## src/rtl/branch_step_ctrl_pkg.sv

```systemverilog
// Shared encodings for the branch control-step sequencer and sibling instruction sequencers.
// The step encoding is the control-step number, so the step register drives the step port directly.
package branch_step_ctrl_pkg;

  localparam int N_COND = 4;

  typedef enum logic [2:0] {
    ST_IDLE = 3'd0,
    ST_T3   = 3'd3,
    ST_T4   = 3'd4,
    ST_T5   = 3'd5,
    ST_T6   = 3'd6
  } state_t;

  typedef enum logic [1:0] {
    BR_ZR = 2'd0,
    BR_NZ = 2'd1,
    BR_PL = 2'd2,
    BR_MI = 2'd3
  } br_cond_t;

endpackage

```

## src/rtl/branch_step_ctrl_step_counter.sv

```systemverilog
// Hold-able control-step register: loads T3 on start from IDLE, advances T3..T6, then returns to IDLE.
// Unused encodings fall back to IDLE on the next edge regardless of hold.
module step_counter
  import branch_step_ctrl_pkg::*;
(
  input  logic       i_clk,
  input  logic       i_reset,
  input  logic       i_start,
  input  logic       i_hold,
  output logic [2:0] o_step
);

  state_t r_state;
  state_t w_next;

  // NOTE: every combinational output gets a default before the case, so no path can infer a latch.
  always_comb begin
    w_next = r_state;
    case (r_state)
      ST_IDLE: if (i_start) w_next = ST_T3;
      ST_T3:   if (!i_hold) w_next = ST_T4;
      ST_T4:   if (!i_hold) w_next = ST_T5;
      ST_T5:   if (!i_hold) w_next = ST_T6;
      ST_T6:   if (!i_hold) w_next = ST_IDLE;
      default: w_next = ST_IDLE;
    endcase
  end

  // NOTE: sequential state uses non-blocking assignment so every register samples pre-edge values.
  always_ff @(posedge i_clk) begin
    if (i_reset) r_state <= ST_IDLE;
    else         r_state <= w_next;
  end

  assign o_step = r_state;

endmodule

```

## src/rtl/branch_step_ctrl.sv

```systemverilog
// Conditional-branch sequencer: drives T3..T6 datapath strobes and loads PC with the target
// only when the condition flip-flop reported the condition met at the end of T5.
module branch_step_ctrl #(
  parameter int C2_W   = 4,
  parameter int N_COND = branch_step_ctrl_pkg::N_COND
) (
  input  logic            clock,
  input  logic            reset,
  input  logic            start,
  input  logic [C2_W-1:0] ir_c2,
  input  logic            hold,
  input  logic            con_met,
  output logic            gra,
  output logic            rout,
  output logic            con_in,
  output logic            pc_out,
  output logic            y_in,
  output logic            c_out,
  output logic            alu_add,
  output logic            z_in,
  output logic            zlow_out,
  output logic            pc_in,
  output logic            busy,
  output logic            done,
  output logic            taken,
  output logic            bad_cond,
  output logic [2:0]      step
);

  import branch_step_ctrl_pkg::*;

  logic [2:0]      w_step;
  state_t          w_state;
  logic            w_idle;
  logic            w_legal;
  logic            w_legal_in;
  logic [C2_W-1:0] r_c2;
  logic            r_take;
  logic            r_bad_cond;

  step_counter u_step_counter (
    .i_clk   (clock),
    .i_reset (reset),
    .i_start (start),
    .i_hold  (hold),
    .o_step  (w_step)
  );

  assign w_state    = state_t'(w_step);
  assign w_idle     = (w_state == ST_IDLE);
  assign w_legal_in = (32'(ir_c2) < 32'(N_COND));
  assign w_legal    = (32'(r_c2) < 32'(N_COND));

  // An illegal condition code can never produce a taken branch, whatever the flip-flop says.
  always_ff @(posedge clock) begin
    if (reset) begin
      r_c2       <= '0;
      r_take     <= 1'b0;
      r_bad_cond <= 1'b0;
    end else begin
      if (w_idle && start) begin
        r_c2 <= ir_c2;
        if (!w_legal_in) r_bad_cond <= 1'b1;
      end
      if ((w_state == ST_T5) && !hold) r_take <= con_met & w_legal;
    end
  end

  always_comb begin
    gra      = 1'b0;
    rout     = 1'b0;
    con_in   = 1'b0;
    pc_out   = 1'b0;
    y_in     = 1'b0;
    c_out    = 1'b0;
    alu_add  = 1'b0;
    z_in     = 1'b0;
    zlow_out = 1'b0;
    pc_in    = 1'b0;
    done     = 1'b0;
    taken    = 1'b0;
    busy     = 1'b0;
    // A held step is a bubble: busy stays up but nothing strobes.
    case (w_state)
      ST_T3: begin
        busy = 1'b1;
        if (!hold) begin
          gra    = 1'b1;
          rout   = 1'b1;
          con_in = 1'b1;
        end
      end
      ST_T4: begin
        busy = 1'b1;
        if (!hold) begin
          pc_out = 1'b1;
          y_in   = 1'b1;
        end
      end
      ST_T5: begin
        busy = 1'b1;
        if (!hold) begin
          c_out   = 1'b1;
          alu_add = 1'b1;
          z_in    = 1'b1;
        end
      end
      ST_T6: begin
        busy = 1'b1;
        if (!hold) begin
          zlow_out = 1'b1;
          pc_in    = r_take;
          done     = 1'b1;
          taken    = r_take;
        end
      end
      default: ;
    endcase
  end

  assign bad_cond = r_bad_cond;
  assign step     = w_step;

endmodule

```

## config.mk

```make
export PLATFORM = asap7
export DESIGN_NAME = branch_step_ctrl
export DESIGN_NICKNAME = d
export VERILOG_FILES = /design/src/rtl/branch_step_ctrl_pkg.sv /design/src/rtl/branch_step_ctrl_step_counter.sv /design/src/rtl/branch_step_ctrl.sv
export SDC_FILE = /design/constraint.sdc
export NUM_CORES = 1
export LEC_CHECK = 0
export BUFFER_PORTS_ARGS = -buffer_cell BUFx2_ASAP7_75t_R
export CAP_MARGIN = 20
export CORE_UTILIZATION = 40
export CORNER = BC
export DETAILED_ROUTE_END_ITERATION = 10
export PLACE_DENSITY_LB_ADDON = 0.1
export SKIP_CTS_REPAIR_TIMING = 1
export SLEW_MARGIN = 20
export SYNTH_ARGS = -nofsm -noshare
export SYNTH_HDL_FRONTEND = slang
export SYNTH_SLANG_ARGS = --single-unit
```

## constraint.sdc

```tcl
# times in ps, capacitances in fF
create_clock -name clock -period 150 [get_ports clock]
set_input_delay 30 -clock clock [delete_from_list [all_inputs] [get_ports clock]]
set_output_delay 30 -clock clock [all_outputs]
set_load 3 [all_outputs]
```

==> results.cfg, run 1 <==
[outcome]
violated_checks = negative setup slack
status = complete, but fails checks

[worst_setup_path]
worst-path-max-fanout = 3
worstPathRequired_ps = 120
cp-end-kind = output pin
worstSetupPathType = reg -> out
setup.worst_path.start = u_step_counter.o_step[0]
worstPathArrival_ps = 148
startpoint_type = flop
rr_startpoint = u_step_counter.o_step[0]

[routing]
drt-wirelength-per-cell_um = 1.25
vias_cell = 5.05
drt_drc_violations_left = 0
detail-route-antenna-nets = 0
finalWirelength_um = 139
detail_route.iter0.violations = 0
drtPass1Iterations = 1
vias = 561

[clock_tree]
ctsLongestPathBuffers = 2
worstSkewPairLatency_ps = 27
tritoncts.num_buffers = 3
cts.reportedPaths.clkPinSlew_ps = 11
ctsRootBufferMaster = BUFx2_ASAP7_75t_R
cts_htree_levels = 1
clock_sinks = 7
cts_tree = built

[sta]
max_freq_mhz = 5610
timing_worst_slew_pin_value_ps = 34.5
finClkSkew_ps = 1.28
fin_worst_hold_slack_ps = 27.7
rsz0062_at_grt = true
timing_hold_violations_final = 0
finalMaxSlewViolations = 0
setup_viol_count_final = 17
max_slew_margin_vs_limit = 0.892
worst_slack_ps = -28.3
timing.final.crit_share = 1.19
post-route-min-period_ps = 178

[layout]
area.growth.synth_to_final_pct = 56.5
final_nets = 93
instances_no_fill = 111
drive_above_1_share = 0.723
finalInstanceArea_um2 = 10.5
final_core_utilization = 0.686
fillerInstances = 106
antenna-diode-count = 0

[synth]
avgSynthCellArea_um2 = 0.118
dominantRegCellSynth = DFFHQNx1_ASAP7_75t_R
synth_top_cells_by_area = DFFHQNx1_ASAP7_75t_R 30%, BUFx6f_ASAP7_75t_R 8.7%, BUFx2_ASAP7_75t_R 7.6%, AND2x2_ASAP7_75t_R 6.5%, OA21x2_ASAP7_75t_R 6.1%
postSynth.asyncResetShare = 0
synth.top_cell.area_share = 0.304
synth_commonest_cells = 7 x BUFx2_ASAP7_75t_R, 7 x DFFHQNx1_ASAP7_75t_R, 7 x INVx1_ASAP7_75t_R, 5 x AND2x2_ASAP7_75t_R
syn_nets = 66
instance_count_of_the_mapped_netlist = 57
post_synthesis_instance_area_um2 = 6.71
flop_and_latch_count_out_of_synthesis = 7
yosys.area.top_type = DFFHQNx1_ASAP7_75t_R
yosysWarningCount = 1
synth_cell_type_count = 18
synth.yosys.seq_area_share = 0.304

[die]
floorplan.die.width_um = 6.09
die_h_um = 6.09
initial_core_util = 0.438
total_die_area_um2 = 37.1
io-pin-count = 26
placementRows = 14
fp.coreArea_um2 = 15.3

[global_routing]
overflow = 0
via_count_of_the_first_global_routing_pass = 512
grt_start_max_net_pins = 8
global_route_wire_length_before_repair_um = 201
grt_use_total = 0.0443

[placement]
pre_cts_slack_ps = -9.49
numPlacedInstances = 103
postPlaceCellArea_um2 = 8.97
place.detailed.hpwl_um = 100
place.port_buffers = 23
gp_routability_congestion = 0.524

[power_and_ir_drop]
power.ir.vdd_worst_mv = 4.62
power.static_leakage_uw = 0.00869
power-per-cell-area_nw_per_um2 = 18200

[worst_hold_path]
hp-class = in -> reg
hold_path.startpoint = con_met

[job]
drv_cap = 0
-- layout make-up --
type                            instances  area [um2]  share of cell area
Multi-Input combinational cell         31        3.35               0.319
Tap cell                               28       0.816              0.0778
Sequential cell                         7        2.06               0.196
Clock buffer                            4       0.292              0.0278
Inverter                                8       0.539              0.0514
Timing Repair Buffer                   33        3.44               0.328
-- worst max-delay path, cell delays in order, from the launching register on --
cell	delay [ps]
DFFHQNx1_ASAP7_75t_R	48
INVx4_ASAP7_75t_R	8
OR4x1_ASAP7_75t_R	26
OR2x2_ASAP7_75t_R	20
INVx3_ASAP7_75t_R	5
BUFx3_ASAP7_75t_R	14
-- placed cells by master, fill, tap and decap left out, types with 2 or more instances in the layout --
master                 n
BUFx2_ASAP7_75t_R     14
BUFx6f_ASAP7_75t_R    12
BUFx3_ASAP7_75t_R     11
DFFHQNx1_ASAP7_75t_R   6
AND2x2_ASAP7_75t_R     5
INVx1_ASAP7_75t_R      4
NOR2x1_ASAP7_75t_R     4
OA21x2_ASAP7_75t_R     4
AND4x2_ASAP7_75t_R     3
AO21x1_ASAP7_75t_R     3
AND3x4_ASAP7_75t_R     2
OR4x1_ASAP7_75t_R      2
AND4x1_ASAP7_75t_R     2
-- report_power, final --
group	total [uW]	leakage (uW)	switching [uW]	internal (uW)
Sequential	79.1	0.00118	3.08	76.1
Clock	61.5	0.000174	26.4	35.1
Combinational	50.4	0.00734	22.7	27.7
-- metrics by stage --
stage / setup TNS (ps) / power (uW)
floorplan: -13.3 / 116
global placement: -30.2 / 126
detailed placement: -34.6 / 127
CTS: -369 / 187
global route: -386 / 196
finish: -329 / 191
-- metal layers --
metal	share of wire	vias to the layer above	GRT usage	wire, um
M7	0	-	0	0
M6	0	0	0	0
M5	0.029	0	0.0146	4
M4	0.15	14	0.0496	21
M3	0.45	38	0.0734	62
M2	0.36	281	0.0839	50
M1	-	228	-	-
-- cells by family after synthesis --
group | count (synthesis) | share of synthesized area
and+or+nand+nor | 22 | 0.317
xor gates and xnor gates | 2 | 0.0478
AOI/OAI and AO/OA | 7 | 0.100
DFF | 7 | 0.304
buffers and inverters | 19 | 0.230
-- flip-flops by register name, indices dropped and copies added, names as in the netlist --
register,cells
u_step_counter.o_step,3
r_c2,2
bad_cond,1
r_take,1
-- worst paths after layout --
check / depth (start not counted) / to / slack, ps
hold / removal: 3 / r_take / 28
setup reg to reg: 7 / u_step_counter.o_step[0] / -17
setup / recovery: 5 / taken / -28
hold reg to reg: 2 / bad_cond / 47
Power figures use the tool's default switching activity.
==> run 2, diff against run 1 <==
- CORE_AREA: unset -> 1 1 5.1 5.3
- CORE_UTILIZATION: 40 -> unset
- DIE_AREA: unset -> 0 0 6.1 6.3
- clock period: 150 -> 230 ps (I/O delays scaled with it)
==> run 2 against run 1 <==
  * The run now ends clean
  * Hold slack better by 17 ps
  * Global-route usage is 0.29 points lower
  * Via count decreased by 13%
  * Total power down 39%
  * Clock power decreased by 37%
  * Count of clock-buffer cells in the layout stayed put
  * Utilization down 16 points
  * Die area rose by 3.5%
  * Sequential share of layout area rose by 4.1 points
==> results.cfg, run 2 (synthesis gave the netlist of run 1 again) <==
[outcome]
status = completed

[global_routing]
groute.layer.m4.usage = 0.0447
grt_use_total = 0.0414
global_route_wire_length_before_repair_um = 196
via_count_of_the_first_global_routing_pass = 508
globalRoutem3Util = 0.0757
grt_util_m2 = 0.0687
grt_start_max_net_pins = 9
grt_busiest_layer = M3
overflow = 0

[die]
fp.coreArea_um2 = 16.4
floorplan.die.width_um = 6.10
io-pin-count = 26
initial_core_util = 0.409
total_die_area_um2 = 38.4
placementRows = 15
die_h_um = 6.30

[clock_tree]
clock_sinks = 7
cts.reportedPaths.clkPinSlew_ps = 10
cts_htree_levels = 1
tritoncts.num_buffers = 3
ctsLongestPathBuffers = 2
cts_tree = built
ctsRootBufferMaster = BUFx2_ASAP7_75t_R
worstSkewPairLatency_ps = 27

[worst_hold_path]
hold_path.startpoint = con_met
worstHoldEndpoint = r_take
whs_path_depth = 3
hp-class = in -> reg

[worst_setup_path]
worstSetupPathType = reg -> out
rr_startpoint = u_step_counter.o_step[2]
timing.critical_path.slowest_cell_delay_ps = 57
crit_chain = OR4x1 -> OR2x2 -> INVx1 -> BUFx2
worstPathArrival_ps = 163
worst_setup_slack_for_register_to_register_paths_ps = 71
worst_path_buf_inv = 2
worst-path-max-fanout = 4
cp-end-kind = output pin
worst_path_dominant_cell_family = flip-flops
regToRegEndpoint = r_c2[3]
worstPathRequired_ps = 184
worstRegToRegCells = 5
crit_slowest_cell = DFFHQNx1_ASAP7_75t_R
startpoint_type = flop

[sta]
timing_worst_slew_pin_value_ps = 56.6
setup_viol_count_final = 0
post-route-min-period_ps = 209
timing.final.crit_share = 0.907
tns_ps = 0
finalMaxSlewViolations = 0
finClkSkew_ps = 1.14
max_slew_margin_vs_limit = 0.823
timing_hold_violations_final = 0
max_freq_mhz = 4790
rsz0062_at_grt = false
worst_slack_ps = 21.4

[job]
drv_cap = 0

[layout]
number_of_flip_flops_under_the_largest_register_name = 3
area.growth.synth_to_final_pct = 28.7
finalInstanceArea_um2 = 8.63
footprint_of_the_multi_input_gates_um2 = 3.12
seqCellArea_um2 = 2.04
fillerInstances = 95
drive_above_1_share = 0.613
instances_no_fill = 105
final_nets = 85
antenna-diode-count = 0
top_library_cells_by_usage_in_the_layout_fill_and_taps_aside = 27 x BUFx2_ASAP7_75t_R, 7 x INVx1_ASAP7_75t_R, 7 x DFFHQNx1_ASAP7_75t_R
commonest_non_fill_non_tap_cell_in_the_layout = BUFx2_ASAP7_75t_R

[routing]
vias_cell = 4.67
detail_route.iter0.violations = 5
detail-route-antenna-nets = 0
drt_drc_violations_left = 0
vias = 490
finalWirelength_um = 114
drtPass1Iterations = 2
drt-wirelength-per-cell_um = 1.09

[power_and_ir_drop]
power.ir.vdd_worst_mv = 3.34
power.static_leakage_uw = 0.00570
power-per-cell-area_nw_per_um2 = 13400

[placement]
postPlaceCellArea_um2 = 8.34
gp_routability_congestion = 0.484
pre_cts_slack_ps = 44.7
numPlacedInstances = 101
place.port_buffers = 23
place.detailed.hpwl_um = 98.8
[run 2: cell types whose count changed in the layout (fill, tap and decap cells not counted), sizes merged]
| cell | previous run | this run |
|---|---|---|
| BUF | 37 | 29 |
[run 2: layout make-up]
type	count	area share
multi-input cells	31	0.361
flip-flops and latches	7	0.236
repair buffers	25	0.215
well taps	30	0.101
inverters	8	0.0524
clock buffers	4	0.0338
[run 2: through the flow]
step	hold slack, ps	power (uW)	util
detailed placement	46.9	78.6	0.508
global route	44.8	120	0.526
finish	44.6	116	0.526
CTS	44.2	117	0.526
floorplan	50.6	75.0	-
global placement	46.4	78.5	0.508
[run 2: how the worst max path moves through the flow]
stage / from / endpoint / slack (ps) / cells past startpoint
final: u_step_counter.o_step[2] / taken / 21 / 4
after detailed placement: hold / pc_in / 45 / 5
after global routing: u_step_counter.o_step[2] / pc_in / 15 / 4
after floorplan: u_step_counter.o_step[0] / taken / 36 / 6
after global placement: hold / taken / 45 / 5
after CTS: u_step_counter.o_step[2] / pc_in / 20 / 4
[run 2: where the power goes]
part           internal, uW  switching (uW)
sequential             49.6            2.54
clock                  22.8            16.0
combinational          13.0            12.1
[run 2: worst register-to-register path, stage by stage (launching register included)]
cell	delay [ps]
DFFHQNx1_ASAP7_75t_R	59
BUFx3_ASAP7_75t_R	23
AND4x2_ASAP7_75t_R	34
NOR2x1_ASAP7_75t_R	10
AO21x1_ASAP7_75t_R	16
AND2x2_ASAP7_75t_R	14
[run 2: per-layer routing]
metal | wire [um] | part of all wire | vias up
M1 | - | - | 212
M2 | 36 | 0.32 | 233
M3 | 52 | 0.46 | 32
M4 | 17 | 0.15 | 13
M5 | 7 | 0.061 | 0
M6 | 0 | 0 | 0
M7 | 0 | 0 | -
==> run 3, diff against run 2 <==
- BUFFER_PORTS_ARGS: -buffer_cell BUFx2_ASAP7_75t_R -> unset
- DONT_BUFFER_PORTS: unset -> 1
==> run 3 against run 2 <==
  * Final cell count is 22% lower
  * Die area is the same
  * Clock skew increased by 0.55 ps
  * Sequential share of layout area rose by 5.7 points
  * Design area is 19% lower
  * Count of clock-buffer cells in the layout is the same
  * Critical path type unchanged
  * Maximum frequency shrank 4.6%
  * Combinational power down 29%
  * Highest routed layer unchanged
  * Register-to-register slack worse by 7 ps
==> results.cfg, run 3 (synthesis gave the netlist of run 1 again) <==
[outcome]
status = completed

[clock_tree]
worstSkewPairLatency_ps = 28
cts_tree = built
cts_htree_levels = 1
cts.reportedPaths.clkPinSlew_ps = 12
tritoncts.num_buffers = 3
clock_sinks = 7
ctsLongestPathBuffers = 2
ctsRootBufferMaster = BUFx2_ASAP7_75t_R

[layout]
area.growth.synth_to_final_pct = 3.69
antenna-diode-count = 0
top_library_cells_by_usage_in_the_layout_fill_and_taps_aside = 7 x INVx1_ASAP7_75t_R, 7 x DFFHQNx1_ASAP7_75t_R, 5 x AND2x2_ASAP7_75t_R
drive_above_1_share = 0.442
finalInstanceArea_um2 = 6.95
instances_no_fill = 82
fillerInstances = 93
number_of_flip_flops_under_the_largest_register_name = 3
final_nets = 62

[placement]
place.port_buffers = 0
gp_routability_congestion = 0.458
place.detailed.hpwl_um = 89.2
postPlaceCellArea_um2 = 6.66
numPlacedInstances = 78

[worst_hold_path]
hp-class = in -> reg
hold_path.startpoint = con_met

[routing]
route.m4.wl_um = 15
detail-route-antenna-nets = 0
vias_cell = 5.16
routed-wl-m3_um = 45
detail_route.iter0.violations = 5
finalWirelength_um = 111
wirelength_m2_um = 36
drtPass1Iterations = 2
vias = 423
drt_drc_violations_left = 0
drt-wirelength-per-cell_um = 1.35

[global_routing]
overflow = 0
grt_start_max_net_pins = 9
grt_use_total = 0.0404
grt_util_m2 = 0.0779
via_count_of_the_first_global_routing_pass = 437
global_route_wire_length_before_repair_um = 188
globalRoutem3Util = 0.0643
groute.layer.m4.usage = 0.0298
grt_busiest_layer = M2

[worst_setup_path]
timing.critical_path.slowest_cell_delay_ps = 60
setup.worst_path.start = u_step_counter.o_step[0]
rr_startpoint = u_step_counter.o_step[1]
worstPathArrival_ps = 173
worst-path-max-fanout = 8
worstPathRequired_ps = 184
cp-end-kind = output pin
worstSetupPathType = reg -> out
timing.critical_path.mode_cell = INVx1_ASAP7_75t_R
startpoint_type = flop
crit_slowest_cell = DFFHQNx1_ASAP7_75t_R
crit_chain = INVx1 -> OR4x1 -> OR2x2 -> INVx1

[die]
placementRows = 15
fp.coreArea_um2 = 16.4
total_die_area_um2 = 38.4
die_h_um = 6.30
floorplan.die.width_um = 6.10
io-pin-count = 26
initial_core_util = 0.409

[power_and_ir_drop]
power-per-cell-area_nw_per_um2 = 16100
power.ir.vdd_worst_mv = 2.13
post-layout-total-power_uw = 112
power.static_leakage_uw = 0.00425

[sta]
finClkSkew_ps = 1.69
timing_worst_slew_pin_value_ps = 67.8
max_slew_margin_vs_limit = 0.788
post-route-min-period_ps = 219
setup_viol_count_final = 0
fin_worst_hold_slack_ps = 32.2
timing_hold_violations_final = 0
rsz0062_at_grt = false
finalMaxSlewViolations = 0
timing.final.crit_share = 0.951
tns_ps = 0
max_freq_mhz = 4570

[job]
drv_cap = 0
==> run 3: final timing paths <==
kind                              end  slack, ps  depth (start not counted)
max                             pc_in         11                          4
min                            r_take         32                          2
max reg2reg  u_step_counter.o_step[2]         64                          3
min reg2reg                    r_take         53                          2
==> run 3: report_power, final <==
group	internal, uW	total (uW)	switching (uW)
Sequential	49.6	53.4	3.81
Clock	22.9	40.8	17.8
Combinational	9.18	17.8	8.64
Total	81.7	112	30.3
==> run 3: metrics by stage <==
stage / setup slack, ps / util
final: 11.4 / 0.424
after global routing: 3.99 / 0.424
after CTS: 11.6 / 0.424
after detailed placement: 43.1 / 0.406
after global placement: 44.8 / 0.406
after floorplan: 36.4 / -
==> run 3: area by class of cell <==
class                           count  area (um2)  share of cell area
Inverter                            8       0.452              0.0650
Clock buffer                        4       0.292              0.0419
Tap cell                           30       0.875               0.126
Sequential cell                     7        2.04               0.294
Timing Repair Buffer                2       0.175              0.0252
Multi-Input combinational cell     31        3.12               0.449
==> run 3: critical path: cells and delay by family, from the launching register on <==
kind | cells | cell delay (ps)
buffers and inverters | 2 | 34
DFF | 1 | 60
and+or+nand+nor | 2 | 48
==> run 3: metal layers <==
metal  part of all wire  vias to the layer above
M1                    -                      166
M3                 0.41                       42
M2                 0.32                      197
M4                 0.14                       18
M6                    0                        0
M5                 0.13                        0
M7                    0                        -
